$ cat src/rtl/svf_ctrl_if.sv
// Register write bus for the SVF control block.
// The master drives the write strobe, address and data. The slave receives them.
interface svf_ctrl_if;
  logic       wr_en;
  logic [1:0] wr_addr;
  logic [7:0] wr_data;

  modport master (output wr_en, output wr_addr, output wr_data);
  modport slave  (input  wr_en, input  wr_addr, input  wr_data);
endinterface

$ cat src/rtl/svf_ctrl.sv
// State-variable filter sequencer: generates the sample strobe, slews the cutoff coefficient,
// sequences filter flush/reset, and mixes the HP/BP/LP taps into one saturated registered sample.
module svf_ctrl #(
  parameter int unsigned CLK_DIV      = 32,
  parameter int unsigned FLUSH_CYCLES = 2
) (
  input  logic         clk,
  input  logic         rst,
  svf_ctrl_if.slave    bus,
  input  logic [7:0]   audio_in,
  input  logic [7:0]   filt_hp,
  input  logic [7:0]   filt_bp,
  input  logic [7:0]   filt_lp,
  output logic [7:0]   svf_audio_in,
  output logic         sample_valid,
  output logic [10:0]  alpha1,
  output logic [1:0]   alpha2,
  output logic         svf_rst,
  output logic [7:0]   audio_out,
  output logic         running
);

  localparam int unsigned DivW = $clog2(CLK_DIV);
  localparam int unsigned FlW  = $clog2(FLUSH_CYCLES + 1);

  localparam logic [1:0] StIdle  = 2'd0;
  localparam logic [1:0] StRun   = 2'd1;
  localparam logic [1:0] StFlush = 2'd2;

  logic [1:0]      state_q, state_d;
  logic [FlW-1:0]  fcnt_q, fcnt_d;
  logic [DivW-1:0] div_q, div_d;
  logic [7:0]      target_q, slew_q, scnt_q, scnt_d, cur_fc_q, cur_fc_d;
  logic [5:0]      cfg_q;
  logic [1:0]      alpha2_q;
  logic [7:0]      audio_out_q, mix;
  logic            svf_rst_q, running_q;
  logic            ctrl_wr, slew_wr;
  logic [8:0]      scnt_inc;
  logic signed [9:0] sum;

  assign ctrl_wr = bus.wr_en && (bus.wr_addr == 2'd3);
  assign slew_wr = bus.wr_en && (bus.wr_addr == 2'd2);

  assign sample_valid = (state_q == StRun) && (div_q == DivW'(CLK_DIV - 1));
  assign svf_audio_in = audio_in;
  assign alpha1       = {cur_fc_q, 3'b000};
  assign alpha2       = alpha2_q;
  assign svf_rst      = svf_rst_q;
  assign audio_out    = audio_out_q;
  assign running      = running_q;

  always_comb begin
    state_d = state_q;
    fcnt_d  = '0;
    case (state_q)
      StIdle: begin
        if (ctrl_wr && bus.wr_data[0]) state_d = bus.wr_data[1] ? StFlush : StRun;
      end
      StRun: begin
        if (ctrl_wr) begin
          if (!bus.wr_data[0])     state_d = StIdle;
          else if (bus.wr_data[1]) state_d = StFlush;
        end
      end
      StFlush: begin
        if (ctrl_wr && !bus.wr_data[0]) begin
          state_d = StIdle;
        end else if (ctrl_wr && bus.wr_data[1]) begin
          fcnt_d = '0;  // re-flush restarts the hold count
        end else if (fcnt_q == FlW'(FLUSH_CYCLES - 1)) begin
          state_d = StRun;
        end else begin
          fcnt_d = fcnt_q + FlW'(1);
        end
      end
      default: state_d = StIdle;
    endcase
  end

  // Divider runs only while staying in RUN, so entry always starts a full period.
  always_comb begin
    div_d = '0;
    if (state_q == StRun && state_d == StRun) begin
      div_d = (div_q == DivW'(CLK_DIV - 1)) ? '0 : div_q + DivW'(1);
    end
  end

  always_comb begin
    scnt_inc = {1'b0, scnt_q} + 9'd1;
    scnt_d   = scnt_q;
    cur_fc_d = cur_fc_q;
    if (sample_valid) begin
      if (slew_q == 8'd0) begin
        cur_fc_d = target_q;
      end else if (scnt_inc == {1'b0, slew_q}) begin
        scnt_d = 8'd0;
        if (cur_fc_q < target_q)      cur_fc_d = cur_fc_q + 8'd1;
        else if (cur_fc_q > target_q) cur_fc_d = cur_fc_q - 8'd1;
      end else begin
        scnt_d = scnt_inc[7:0];
      end
    end
    if (slew_wr || state_d != StRun) scnt_d = 8'd0;
  end

  always_comb begin
    sum = 10'sd0;
    if (cfg_q[0]) sum = sum + {{2{filt_lp[7]}}, filt_lp};
    if (cfg_q[1]) sum = sum + {{2{filt_bp[7]}}, filt_bp};
    if (cfg_q[2]) sum = sum + {{2{filt_hp[7]}}, filt_hp};
    if (cfg_q[5])               mix = audio_in;
    else if (sum > 10'sd127)    mix = 8'h7F;
    else if (sum < -10'sd128)   mix = 8'h80;
    else                        mix = sum[7:0];
  end

  always_ff @(posedge clk or posedge rst) begin
    if (rst) begin
      state_q     <= StIdle;
      fcnt_q      <= '0;
      div_q       <= '0;
      target_q    <= 8'd0;
      cfg_q       <= 6'd0;
      slew_q      <= 8'd0;
      scnt_q      <= 8'd0;
      cur_fc_q    <= 8'd0;
      alpha2_q    <= 2'd0;
      audio_out_q <= 8'd0;
      svf_rst_q   <= 1'b1;
      running_q   <= 1'b0;
    end else begin
      state_q   <= state_d;
      fcnt_q    <= fcnt_d;
      div_q     <= div_d;
      scnt_q    <= scnt_d;
      cur_fc_q  <= cur_fc_d;
      svf_rst_q <= (state_d != StRun);
      running_q <= (state_d == StRun);
      if (bus.wr_en) begin
        case (bus.wr_addr)
          2'd0:    target_q <= bus.wr_data;
          2'd1:    cfg_q    <= bus.wr_data[5:0];
          2'd2:    slew_q   <= bus.wr_data;
          default: ;
        endcase
      end
      if (sample_valid) begin
        alpha2_q    <= cfg_q[4:3];
        audio_out_q <= mix;
      end
    end
  end

endmodule

$ cat src/flat_wrapper.sv
// flat-port wrapper written by rule: the top's interface ports become plain ports
module svf_ctrl_flat 
#(
  parameter int unsigned CLK_DIV      = 32,
  parameter int unsigned FLUSH_CYCLES = 2
)
  (clk, rst, audio_in, filt_hp, filt_bp, filt_lp, svf_audio_in, sample_valid, alpha1, alpha2, svf_rst, audio_out, running, bus_wr_en, bus_wr_addr, bus_wr_data);
  svf_ctrl_if bus_i ();
  input  logic clk;
  input  logic rst;
  input  logic [7:0] audio_in;
  input  logic [7:0] filt_hp;
  input  logic [7:0] filt_bp;
  input  logic [7:0] filt_lp;
  output logic [7:0] svf_audio_in;
  output logic sample_valid;
  output logic [10:0] alpha1;
  output logic [1:0] alpha2;
  output logic svf_rst;
  output logic [7:0] audio_out;
  output logic running;
  input wire logic [$bits(bus_i.wr_en)-1:0] bus_wr_en;
  input wire logic [$bits(bus_i.wr_addr)-1:0] bus_wr_addr;
  input wire logic [$bits(bus_i.wr_data)-1:0] bus_wr_data;
  assign bus_i.wr_en = bus_wr_en;
  assign bus_i.wr_addr = bus_wr_addr;
  assign bus_i.wr_data = bus_wr_data;
  svf_ctrl #(.CLK_DIV(CLK_DIV), .FLUSH_CYCLES(FLUSH_CYCLES)) u_core (.clk(clk), .rst(rst), .bus(bus_i), .audio_in(audio_in), .filt_hp(filt_hp), .filt_bp(filt_bp), .filt_lp(filt_lp), .svf_audio_in(svf_audio_in), .sample_valid(sample_valid), .alpha1(alpha1), .alpha2(alpha2), .svf_rst(svf_rst), .audio_out(audio_out), .running(running));
endmodule
$ cat config.mk
export PLATFORM = asap7
export DESIGN_NAME = svf_ctrl_flat
export DESIGN_NICKNAME = d
export VERILOG_FILES = /design/src/rtl/svf_ctrl_if.sv /design/src/rtl/svf_ctrl.sv /design/src/flat_wrapper.sv
export SDC_FILE = /design/constraint.sdc
export NUM_CORES = 1
export LEC_CHECK = 0
export BUFFER_PORTS_ARGS = -buffer_cell BUFx3_ASAP7_75t_R
export CORE_ASPECT_RATIO = 1.25
export CORE_MARGIN = 1
export CORE_UTILIZATION = 60
export CORNER = BC
export CTS_BUF_LIST = BUFx2_ASAP7_75t_R BUFx4_ASAP7_75t_R BUFx8_ASAP7_75t_R
export DETAILED_ROUTE_END_ITERATION = 12
export PLACE_DENSITY = 0.84
export SLEW_MARGIN = 20
export SYNTH_ARGS = -nofsm -noshare
export SYNTH_HDL_FRONTEND = slang
export SYNTH_SLANG_ARGS = --single-unit
$ cat constraint.sdc
# times in ps, capacitances in fF
create_clock -name clk -period 700 [get_ports clk]
set_input_delay 105 -clock clk [delete_from_list [all_inputs] [get_ports clk]]
set_output_delay 105 -clock clk [all_outputs]
set_load 5 [all_outputs]
Word-level counts from Yosys, hierarchy flattened
Cells that the tools add are included.
- output and inout port bits: 32
- logic and storage cells: 83
- register bits: 59
- reductions and logical operators: 20
- multiplexer cells: 29
- equal/unequal tests: 11
- $add $sub $neg: 7
- $lt $le $gt $ge: 4
- operators by type and width (operator ; count):
    8-bit two-way mux ; 11
    10-bit two-way mux ; 3
    2-bit two-way mux ; 12
    10-bit adder ; 2
    10-bit by 8-bit > comparator with 1-bit output, second input constant ; 1
    10-bit by 8-bit less-than comparator with 1-bit output, second input constant ; 1
    5-bit two-way mux ; 2
    8-bit by 1-bit adder with 9-bit output, second input constant ; 1
    9-bit by 8-bit equality test with 1-bit output ; 1
    8-bit by 1-bit adder with 8-bit output, second input constant ; 1
    2-bit by 1-bit equality test with 1-bit output, second input constant ; 4
    8-bit > comparator ; 1
    8-bit zero test ; 1
    8-bit less-than comparator ; 1
    2-bit AND reduction ; 4
    8-bit by 1-bit subtractor with 8-bit output, second input constant ; 1
    1-bit logical AND ; 7
    2-bit equality test, second input constant ; 3
    2-bit case mux with 3 select lines ; 1
    5-bit by 1-bit adder with 5-bit output, second input constant ; 1
    5-bit equality test, second input constant ; 1
    2-bit zero test ; 2
    2-bit nonzero test ; 2
    3-bit AND reduction ; 1
    other kinds (6) ; 6

Longest topological paths before layout
Gate-level depths: netlist (run 1).
- depth in word-level cells: 10
- mapped depth: 23

Worst setup path before layout (run 1)
No wires, ideal clock.
- kind: flip-flop to flip-flop
- from: reg u_core.cfg_q[0]
- to: reg u_core.audio_out_q[4] (netlist: u_core.audio_out[4])
- buffers on the path: 3
- setup slack: 183.3 ps
- period minus slack after synthesis: 516.7 ps
- setup time: 14.7 ps
- stages on the path, launching flop included: 24
- arrival: 502.0 ps
- path through: DFFASRHQNx1 > BUFx4f > INVx2 > BUFx6f > BUFx2 > NAND2x1 > OR2x2 > FAx1 > XOR2x2 > AND2x2 > XNOR2x2 > FAx1 > INVx1 > FAx1 > MAJx2 > MAJx2 > MAJx2 > MAJx2 > FAx1 > INVx1 > OAI21x1 > OAI21x1 > OA211x2 > OA22x2
- word-level cells in the longest chain between the ends: 9
- elaborated cells between the ends (all ways): 10
- classes of those cells: add/sub (2); order compare (2); mux (6)
- ends and longest elaborated chain (element ; RTL line ; text):
    start, declared ; svf_ctrl.sv:34 ; logic [5:0] cfg_q;
    start signal, assigned ; svf_ctrl.sv:143 ; 2'd1: cfg_q <= bus.wr_data[5:0];
    10-bit two-way mux (*) ; svf_ctrl.sv:109 ; if (cfg_q[0]) sum = sum + {{2{filt_lp[7]}}, filt_lp};
    10-bit adder ; svf_ctrl.sv:110 ; if (cfg_q[1]) sum = sum + {{2{filt_bp[7]}}, filt_bp};
    10-bit two-way mux (*) ; svf_ctrl.sv:110 ;
    10-bit adder ; svf_ctrl.sv:111 ; if (cfg_q[2]) sum = sum + {{2{filt_hp[7]}}, filt_hp};
    10-bit two-way mux (*) ; svf_ctrl.sv:111 ;
    10-bit by 8-bit less-than comparator with 1-bit output ; svf_ctrl.sv:114 ; else if (sum < -10'sd128) mix = 8'h80;
    8-bit two-way mux ; svf_ctrl.sv:114 ;
    8-bit two-way mux (*) ; svf_ctrl.sv:113 ; else if (sum > 10'sd127) mix = 8'h7F;
    8-bit two-way mux (*) ; svf_ctrl.sv:112 ; if (cfg_q[5]) mix = audio_in;
    end signal, assigned ; svf_ctrl.sv:150 ; audio_out_q <= mix;
    end, declared ; svf_ctrl.sv:36 ; logic [7:0] audio_out_q, mix;
Mark *: on every way between the ends. The rest lies on a longest branch, timed or not.
A chain may end at the register's enable or synchronous reset.

Final worst setup path (run 1)
Ends and elaborated chain as after synthesis.

==> results.toml, run 1 <==
[critical_path]
crit_fanout = 22
cp-end-kind = "flip-flop"
start_kind = "flip-flop"
worst_r2r_path_depth = 20
crit_required_ps = 731
cp_slowest_stage_delay_ps = 85
path_cells = "INVx2, NAND2x1, OR2x2, FAx1, XOR2x2, AND2x2, XNOR2x2, FAx1, INVx1, FAx1, MAJx2, MAJx2, MAJx2, MAJx2, FAx1, INVx1, OAI21x1, OAI21x1, OA211x2, OA22x2"
r2r_start = "u_core.cfg_q[0]"
slowest_stage = "DFFASRHQNx1"
crit_start = "u_core.cfg_q[0]"
rrSetupSlack_ps = 117
cp-endpoint = "u_core.audio_out[4]"
reg2reg_to = "u_core.audio_out[4]"
cp.arrival_ps = 614
worstSetupPathType = "reg2reg"

[floorplan]
initial_utilization_pct = 61.8
fp.dieW_um = 11.7
dieHeight_um = 14.2
rows = 44
coreArea_um2 = 115
io_pins = 77
fp.dieArea_um2 = 166

[drt]
wl_per_cell_um = 1.78
wl_m4_um = 108
drcViolationCount = 0
drt-m2-wl_um = 415
totalWireLength_um = 1360
dr.pass1.iters = 4
m3WireLength_um = 779
drt-initial-drc-count = 122
via_count = 5321
via_per_inst = 6.98
ant_nets = 0

[finish]
areaGrowthSynthToFinish_pct = 14.6
diodes = 0
final_util_pct = 70.8
drive_gt1_share_pct = 34.0
fill_cells = 634
finalNonFillerCells = 762
final_nets = 725

[clock_network]
cts-htree-levels = 3
cts_resized = 0
hold_buffers = 0
cts_max_path_buffers = 2
cts_sinks = 58
clk_pin_slew_ps = 15
clock_latency_ps = 46
cts_setup_buffers = 0
cts_buffers = 9
cts_tree = "built"
cts_root_buffer = "BUFx4"

[logic_synthesis]
postSynthAreaPerCell_um2 = 0.127
ys_seq_elements = 58
synth.top_cells.by_area = "DFFASRHQNx1 (31%), NAND2x1 (6.3%), OA21x2 (5.9%)"
ys.warnings.count = 1
syn_inst = 561
synth_top_area_share_pct = 31.0
synth_cell_type_count = 45
yosysSeqAreaShare_pct = 31.0
netlist_area_um2 = 71.0
yosysTopAreaCell = "DFFASRHQNx1"

[job]
drv_cap = 0

[sta]
hold_viol_final = 0
rsz0062_at_grt = "false"
fmaxAchievable_mhz = 1720
fin_ws_ps = 117
setup_viol = 0
worst_pin_slew_ps = 145
slew_violations = 0
finalCritPeriodShare_pct = 83.3
min_period_ps = 583
slew_headroom_pct = 54.5
fin_skew_ps = 3.73
final.setup.tns_ps = 0

[place]
pre_cts_ws_ps = 126
port-buffer-count = 73
dp_cells = 746
dp_hpwl_um = 1100
place.gp.congestion = 0.556

[power_and_ir_drop]
ir_drop_mv = 1.51
p_leak_uw = 0.0469
powerDensity_mw_per_mm2 = 5030
p_total_uw = 409

[global_route]
grt_util_all_layers_pct = 10.3
grt_pass1_wl_um = 2250
grt_overflow = 0
grt_max_degree = 59
grt_pass1_vias = 5058

[status]
status = "finished clean"

[worst_hold_path]
hp-start = "u_core.audio_out[3]"
hold_path.class = "reg2reg"
==> critical path, delay by kind of cell, from the launching register on <==
family / cells / cell delay, ps
adders and majority gates: 8 / 196
AOI/OAI and AO/OA: 4 / 82
xor gates and xnor gates: 2 / 64
DFF: 1 / 85
buffers and inverters: 3 / 81
and+or+nand+nor: 3 / 51
==> synth_stat cells, drive strengths merged <==
| master | count |
|---|---|
| OAI22 | 2 |
| OR2 | 13 |
| AOI221 | 6 |
| AO221 | 1 |
| AO32 | 7 |
| AO31 | 2 |
| AO211 | 2 |
| TIEHI | 1 |
| AND4 | 14 |
| OAI21 | 12 |
| NOR3 | 4 |
| FA | 11 |
| AND3 | 23 |
| XNOR2 | 21 |
| OA221 | 1 |
| OR3 | 25 |
| AND5 | 3 |
| XOR2 | 7 |
| OA211 | 13 |
| BUF | 36 |
| OR5 | 2 |
| AOI22 | 1 |
| NAND2 | 51 |
| DFFASRHQN | 58 |
| AOI211 | 2 |
| AO22 | 5 |
| MAJ | 9 |
| OA21 | 41 |
| TIELO | 1 |
| AO21 | 47 |
| INV | 85 |
| AND2 | 23 |
| OA22 | 2 |
| NOR2 | 9 |
| OA31 | 4 |
| OR4 | 9 |
| NAND3 | 1 |
| AOI21 | 7 |
==> where the power goes <==
| group | internal [uW] | total [uW] | switching [uW] |
|---|---|---|---|
| clock network | 46.2 | 93.9 | 47.7 |
| logic | 95.8 | 189 | 93.0 |
| registers | 106 | 126 | 20.3 |
==> flip-flops by register name, summed over array words and instances, names as in the netlist <==
| name | cells |
|---|---|
| u_core.cfg_q | 6 |
| u_core.alpha2 | 2 |
| u_core.scnt_q | 8 |
| u_core.audio_out | 8 |
| u_core.svf_rst | 1 |
| u_core.state_q | 2 |
| u_core.target_q | 8 |
| u_core.cur_fc_q | 8 |
| u_core.fcnt_q | 2 |
| u_core.slew_q | 8 |
| u_core.div_q | 5 |
==> area by class of cell <==
cell class | count | area [um^2] | area share, %
Clock buffer | 11 | 1.27 | 1.56
Tie cell | 61 | 2.67 | 3.28
Sequential cell | 58 | 22.0 | 27.0
Inverter | 85 | 3.73 | 4.59
Clock inverter | 5 | 0.335 | 0.412
Multi-Input combinational cell | 380 | 42.3 | 52.0
Tap cell | 88 | 2.57 | 3.15
Timing Repair Buffer | 74 | 6.47 | 7.96
==> logic make-up after synthesis <==
group           after synthesis  share of synthesized area (%)
simple gates                177                           23.1
compound gates              155                           25.3
buf+inv                     121                           9.30
flops                        58                           31.0
xor+xnor                     28                           6.34
fa+ha+maj                    20                           4.83
other cells                   2                          0.123
==> per-layer routing <==
layer | share of wire [%] | vias to the layer above | GRT usage (%)
M4 | 7.9 | 70 | 2.41
M2 | 31 | 2906 | 19.6
M6 | 0 | 0 | 0
M1 | - | 2037 | -
M7 | 0 | - | 0
M5 | 4.2 | 0 | 3.25
M3 | 57 | 308 | 24.1
==> how the worst min path moves through the flow <==
stage / endpoint / depth (start not counted) / slack [ps]
5_1_grt: u_core.audio_out[3] / 1 / 41
6_report: u_core.audio_out[3] / 1 / 39
3_5_place_dp: u_core.audio_out[3] / 1 / 39
2_1_floorplan: u_core.audio_out[3] / 1 / 37
4_1_cts: u_core.audio_out[3] / 1 / 39
3_3_place_gp: u_core.audio_out[3] / 1 / 39
==> layout by cell type, fill, tap and decap left out, types with 8 or more instances in the layout <==
master and instances:
OR4x1 8, XNOR2x2 20, FAx1 11, AO21x1 47
OR2x2 13, OR3x1 25, DFFASRHQNx1 58, INVx1 84
MAJx2 9, AND4x1 14, BUFx3 74, AND3x1 23
OA211x2 13, NAND2x1 51, AND2x2 22, BUFx4 9
OAI21x1 12, TIEHIx1 58, NOR2x1 9, OA21x2 41
==> through the flow <==
stage | hold WS [ps] | instance area, um^2
2_1_floorplan | 37.3 | 73.6
3_3_place_gp | 38.7 | 79.8
3_5_place_dp | 38.9 | 79.8
4_1_cts | 39.2 | 81.4
5_1_grt | 41.0 | 81.4
6_report | 39.3 | 81.4
(Power assumes the default switching activity.)
==> run 2: changes to the inputs <==
Clock period 700 ps to 590 ps, I/O delays scaled along.
==> results.toml, run 2 (same netlist as run 1, synthesis figures left out) <==
[status]
status = "finished clean"

[power_and_ir_drop]
comb_power_share_pct = 45.7
p_sw_share_pct = 38.2
ir_drop_mv = 1.94
p_leak_uw = 0.0473
p_int_uw = 310
seqPwrFrac_pct = 29.1
powerDensity_mw_per_mm2 = 6130
p_sw_uw = 192
p_clk_share_pct = 25.2

[critical_path]
r2r_start = "u_core.cfg_q[0]"
worstSetupPathType = "reg2reg"
start_kind = "flip-flop"
crit_start = "u_core.cfg_q[0]"
cp_slowest_stage_delay_ps = 47
crit_required_ps = 621
cp.arrival_ps = 552
path_cells = "INVx2, NAND2x1, OR2x2, FAx1, XOR2x2, AND2x2, XNOR2x2, FAx1, INVx1, FAx1, MAJx2, MAJx2, MAJx2, MAJx2, FAx1, INVx1, OAI21x1, OAI21x1, OA211x2, OA22x2"
cp.depth = 20
worst_r2r_path_depth = 20
cp-end-kind = "flip-flop"
critPathTopFamily = "adder cells"
critPathBufInv = 3
crit_fanout = 22
slowest_stage = "DFFASRHQNx1"

[global_route]
grt_overflow = 0
grt_pass1_wl_um = 2290
grt_util_all_layers_pct = 10.5
grt_pass1_vias = 5156
grt_max_degree = 59

[finish]
diodes = 0
drive_gt1_share_pct = 34.2
final_common_cell = "INVx1"
final_cell_mix = "INVx1 (84), BUFx3 (76), DFFASRHQNx1 (58), TIEHIx1 (58), NAND2x1 (51)"
final_util_pct = 71.2
areaGrowthSynthToFinish_pct = 15.2
final_nets = 727

[sta]
slew_headroom_pct = 57.7
slew_violations = 0
final.setup.tns_ps = 0
worst_pin_slew_ps = 136
hold_viol_final = 0
fmaxAchievable_mhz = 1920
hold_ws_ps = 39.9
min_period_ps = 521
setup_viol = 0
rsz0062_at_grt = "false"
finalCritPeriodShare_pct = 88.3
fin_skew_ps = 3.79

[drt]
totalWireLength_um = 1370
dr.pass1.iters = 3
ant_nets = 0
drcViolationCount = 0
via_per_inst = 6.84
wl_per_cell_um = 1.79
via_count = 5227
drt-initial-drc-count = 105

[place]
dp_hpwl_um = 1110
place.gp.congestion = 0.541
port-buffer-count = 73

[floorplan]
rows = 44
initial_utilization_pct = 61.8
coreArea_um2 = 115
io_pins = 77
dieHeight_um = 14.2
fp.dieW_um = 11.7
fp.dieArea_um2 = 166

[clock_network]
cts_buffers = 9
cts_tree = "built"
cts-htree-levels = 3
clk_pin_slew_ps = 16
hold_buffers = 0
clock_latency_ps = 46
cts_setup_buffers = 0
cts_max_path_buffers = 2
cts_resized = 0
cts_sinks = 58
cts_root_buffer = "BUFx4"

[worst_hold_path]
hold_path.class = "reg2reg"
hold_depth = 1
hp-start = "u_core.audio_out[3]"

[job]
drv_cap = 0
run 2: changes by cell type in the layout (fill, tap and decap cells not counted), sizes merged:
cell | before | now
BUF | 85 | 89
INV | 90 | 88
run 2: final timing paths:
check	end	slack, ps
setup / recovery	u_core.audio_out[6]	69
hold / removal	u_core.audio_out[3]	40
setup reg to reg	u_core.audio_out[6]	69
hold reg to reg	u_core.audio_out[3]	40
max in group asynchronous	u_core.svf_rst	465
min in group asynchronous	u_core.scnt_q[2]	75
run 2: layout make-up:
type                    instances  area (um^2)
clock buffers                  13         1.62
clock inverters                 3        0.248
multi-input cells             380         42.3
tie cells                      61         2.67
inverters                      85         3.73
flip-flops and latches         58         22.0
fillers                       621         33.0
well taps                      88         2.57
repair buffers                 76         6.65
run 2: layer usage:
layer / wire [um] / track usage (%) / vias to the layer above / part of all wire, %
M1: - / - / 2039 / -
M2: 418 / 19.8 / 2850 / 30
M3: 783 / 24.8 / 276 / 57
M4: 114 / 2.89 / 62 / 8.3
M5: 54 / 3.20 / 0 / 3.9
M6: 0 / 0 / 0 / 0
M7: 0 / 0 / - / 0
run 2: power by group through the flow:
stage | combinational [uW] | clock, uW | sequential (uW)
4_1_cts | 229 | 127 | 146
5_1_grt | 239 | 131 | 147
6_report | 229 | 126 | 146
3_3_place_gp | 225 | 0 | 148
2_1_floorplan | 205 | 0 | 143
3_5_place_dp | 228 | 0 | 149
run 2: metrics by stage:
step	total power (uW)	setup WS, ps	std cells	area [um^2]
after global routing	517	51.3	764	81.8
after CTS	502	71.2	764	81.8
after detailed placement	377	59.1	748	79.9
final	502	68.8	764	81.8
after floorplan	348	73.3	620	73.6
after global placement	373	67.9	748	79.9
==> run 3: changes to the inputs <==
Settings changed: ABC_AREA set to 1, CORE_MARGIN 1 to 3, RECOVER_POWER set to 25.
==> results.toml, run 3 <==
[status]
status = "finished clean"

[drt]
totalWireLength_um = 1430
via_count = 4766
drt-m2-wl_um = 421
m3WireLength_um = 784
ant_nets = 0
wl_per_cell_um = 1.91
drcViolationCount = 0
dr.pass1.iters = 4
via_per_inst = 6.38
drt-initial-drc-count = 93
wl_m4_um = 161

[logic_synthesis]
synth.top_cells.by_area = "DFFASRHQNx1 (33%), NOR2x1 (9.0%), AO21x1 (8.7%)"
synthArstFlopShare_pct = 100
ys_seq_elements = 58
syn_inst = 541
synth_cell_type_count = 43
ys.warnings.count = 1
ys_dominant_reg_cell = "DFFASRHQNx1"
yosysTopAreaCell = "DFFASRHQNx1"
netlist_area_um2 = 67.3
yosysSeqAreaShare_pct = 32.6
synth_common_cells = "INVx1 (93), NOR2x1 (69), AO21x1 (67), DFFASRHQNx1 (58), OAI21x1 (32)"
synth_top_area_share_pct = 32.6
postSynthAreaPerCell_um2 = 0.124
synth_most_common_cell = "INVx1"

[place]
dp_hpwl_um = 1190
port-buffer-count = 73
place.gp.congestion = 0.557
postPlaceCellArea_um2 = 76.5

[critical_path]
cp.arrival_ps = 538
worstSetupPathType = "reg2reg"
start_kind = "flip-flop"
crit_required_ps = 621
cp-end-kind = "flip-flop"
crit_fanout = 8

[job]
drv_cap = 0

[sta]
final.setup.tns_ps = 0
finalCritPeriodShare_pct = 85.9
min_period_ps = 507
hold_viol_final = 0
fmaxAchievable_mhz = 1970
rsz0062_at_grt = "false"
fin_skew_ps = 3.23
slew_violations = 0
setup_viol = 0
worst_pin_slew_ps = 200
slew_headroom_pct = 37.6

[global_route]
grt_util_all_layers_pct = 6.27
grt_max_degree = 32
grt_pass1_wl_um = 2280
grt_pass1_vias = 4765
grt_overflow = 0

[clock_network]
cts_buffers = 9
cts_resized = 0
cts_max_path_buffers = 2
cts-htree-levels = 3
cts_setup_buffers = 0
cts_root_buffer = "BUFx4"
cts_tree = "built"
hold_buffers = 0
clock_latency_ps = 46
cts_sinks = 58
clk_pin_slew_ps = 15

[floorplan]
io_pins = 77
dieHeight_um = 17.8
rows = 42
coreArea_um2 = 107
fp.dieW_um = 15.5
initial_utilization_pct = 62.8
fp.dieArea_um2 = 276

[power_and_ir_drop]
powerDensity_mw_per_mm2 = 6450
p_leak_uw = 0.0436
ir_drop_mv = 2.28

[finish]
final_cell_mix = "INVx1 (93), BUFx3 (71), NOR2x1 (69), AO21x1 (67)"
diodes = 0
drive_gt1_share_pct = 25.8
areaGrowthSynthToFinish_pct = 15.9
final_common_cell = "INVx1"
fin_area_um2 = 78.0
final_nets = 714

[worst_hold_path]
hold_path.class = "reg2reg"
[run 3: cell types whose count changed in the layout (fill, tap and decap cells not counted), sizes merged, moves of 7 or more]
cell   previous run  this run
AND4             14         1
AO21             47        68
AOI21             7        24
INV              88        99
NAND2            51        27
NOR2              9        70
OA21             41         9
OA211            13         2
OAI21            12        32
OR2              13         0
OR3              25         3
XNOR2            21        11
XOR2              7        14
[run 3: routing by layer]
metal	share of wire (%)	vias to the layer above	track usage (%)
M1	-	1876	-
M2	30	2583	10.9
M3	55	245	14.1
M4	11	62	2.89
M5	4.1	0	2.30
M6	0	0	0
M7	0	-	0
[run 3: path summary, 6_finish.rpt]
kind | start | endpoint | slack (ps) | cells past startpoint
max | u_core.cfg_q[0] | u_core.audio_out[1] | 83 | 19
min in group asynchronous | rst | u_core.cur_fc_q[3] | 89 | 2
max reg2reg | u_core.cfg_q[0] | u_core.audio_out[1] | 83 | 19
min | u_core.scnt_q[7] | u_core.scnt_q[7] | 43 | 1
max in group asynchronous | rst | u_core.target_q[2] | 401 | 3
min reg2reg | u_core.scnt_q[7] | u_core.scnt_q[7] | 43 | 1
[run 3: worst max-delay path, cell delays in order, from the launching register on]
cell and delay, ps:
DFFASRHQNx1 80, NOR2x1 28, NAND2x1 21, FAx1 44
AND2x2 19, AO21x1 18, FAx1 21, FAx1 24
INVx1 18, FAx1 30, AO21x1 19, MAJx2 19
NAND2x1 8, AOI22x1 13, FAx1 30, AO21x1 21
AND2x2 18, AOI21x1 30, AOI21x1 14, OAI21x1 11
[run 3: final cells by class]
cell class,count,area [um^2]
clock buffer,14,1.49
clock inverter,2,0.131
fill,587,29.1
inverter,97,4.39
multi-input combinational,357,38.5
sequential,58,22.0
tap,84,2.45
tie,61,2.67
timing repair buffer,74,6.43
[run 3: kinds of logic (layout without fill, tap and decap cells)]
group / Yosys count / count (layout) / share of synthesized area (%)
simple gates: 166 / 166 / 23.4
compound gates: 151 / 151 / 23.7
flops: 58 / 58 / 32.6
fa+ha+maj: 15 / 15 / 4.11
other cells: 2 / 61 / 0.130
xor+xnor: 25 / 25 / 5.98
buf+inv: 124 / 187 / 10.1
[run 3: power breakdown]
part	internal, uW	switching [uW]
Sequential	129	25.4
Combinational	103	133
Clock	59.1	53.5
[run 3: per-stage QoR]
step                      hold slack, ps  cells  power (uW)  setup WS [ps]  util [%]
final                               43.0    747         503           83.0      72.8
after global routing                45.7    747         521           64.5      72.8
after CTS                           43.0    747         504           85.4      72.9
after global placement              40.8    731         388           74.9      71.3
after detailed placement            42.7    731         393           66.2      71.3
after floorplan                     39.6    600         365            104         -
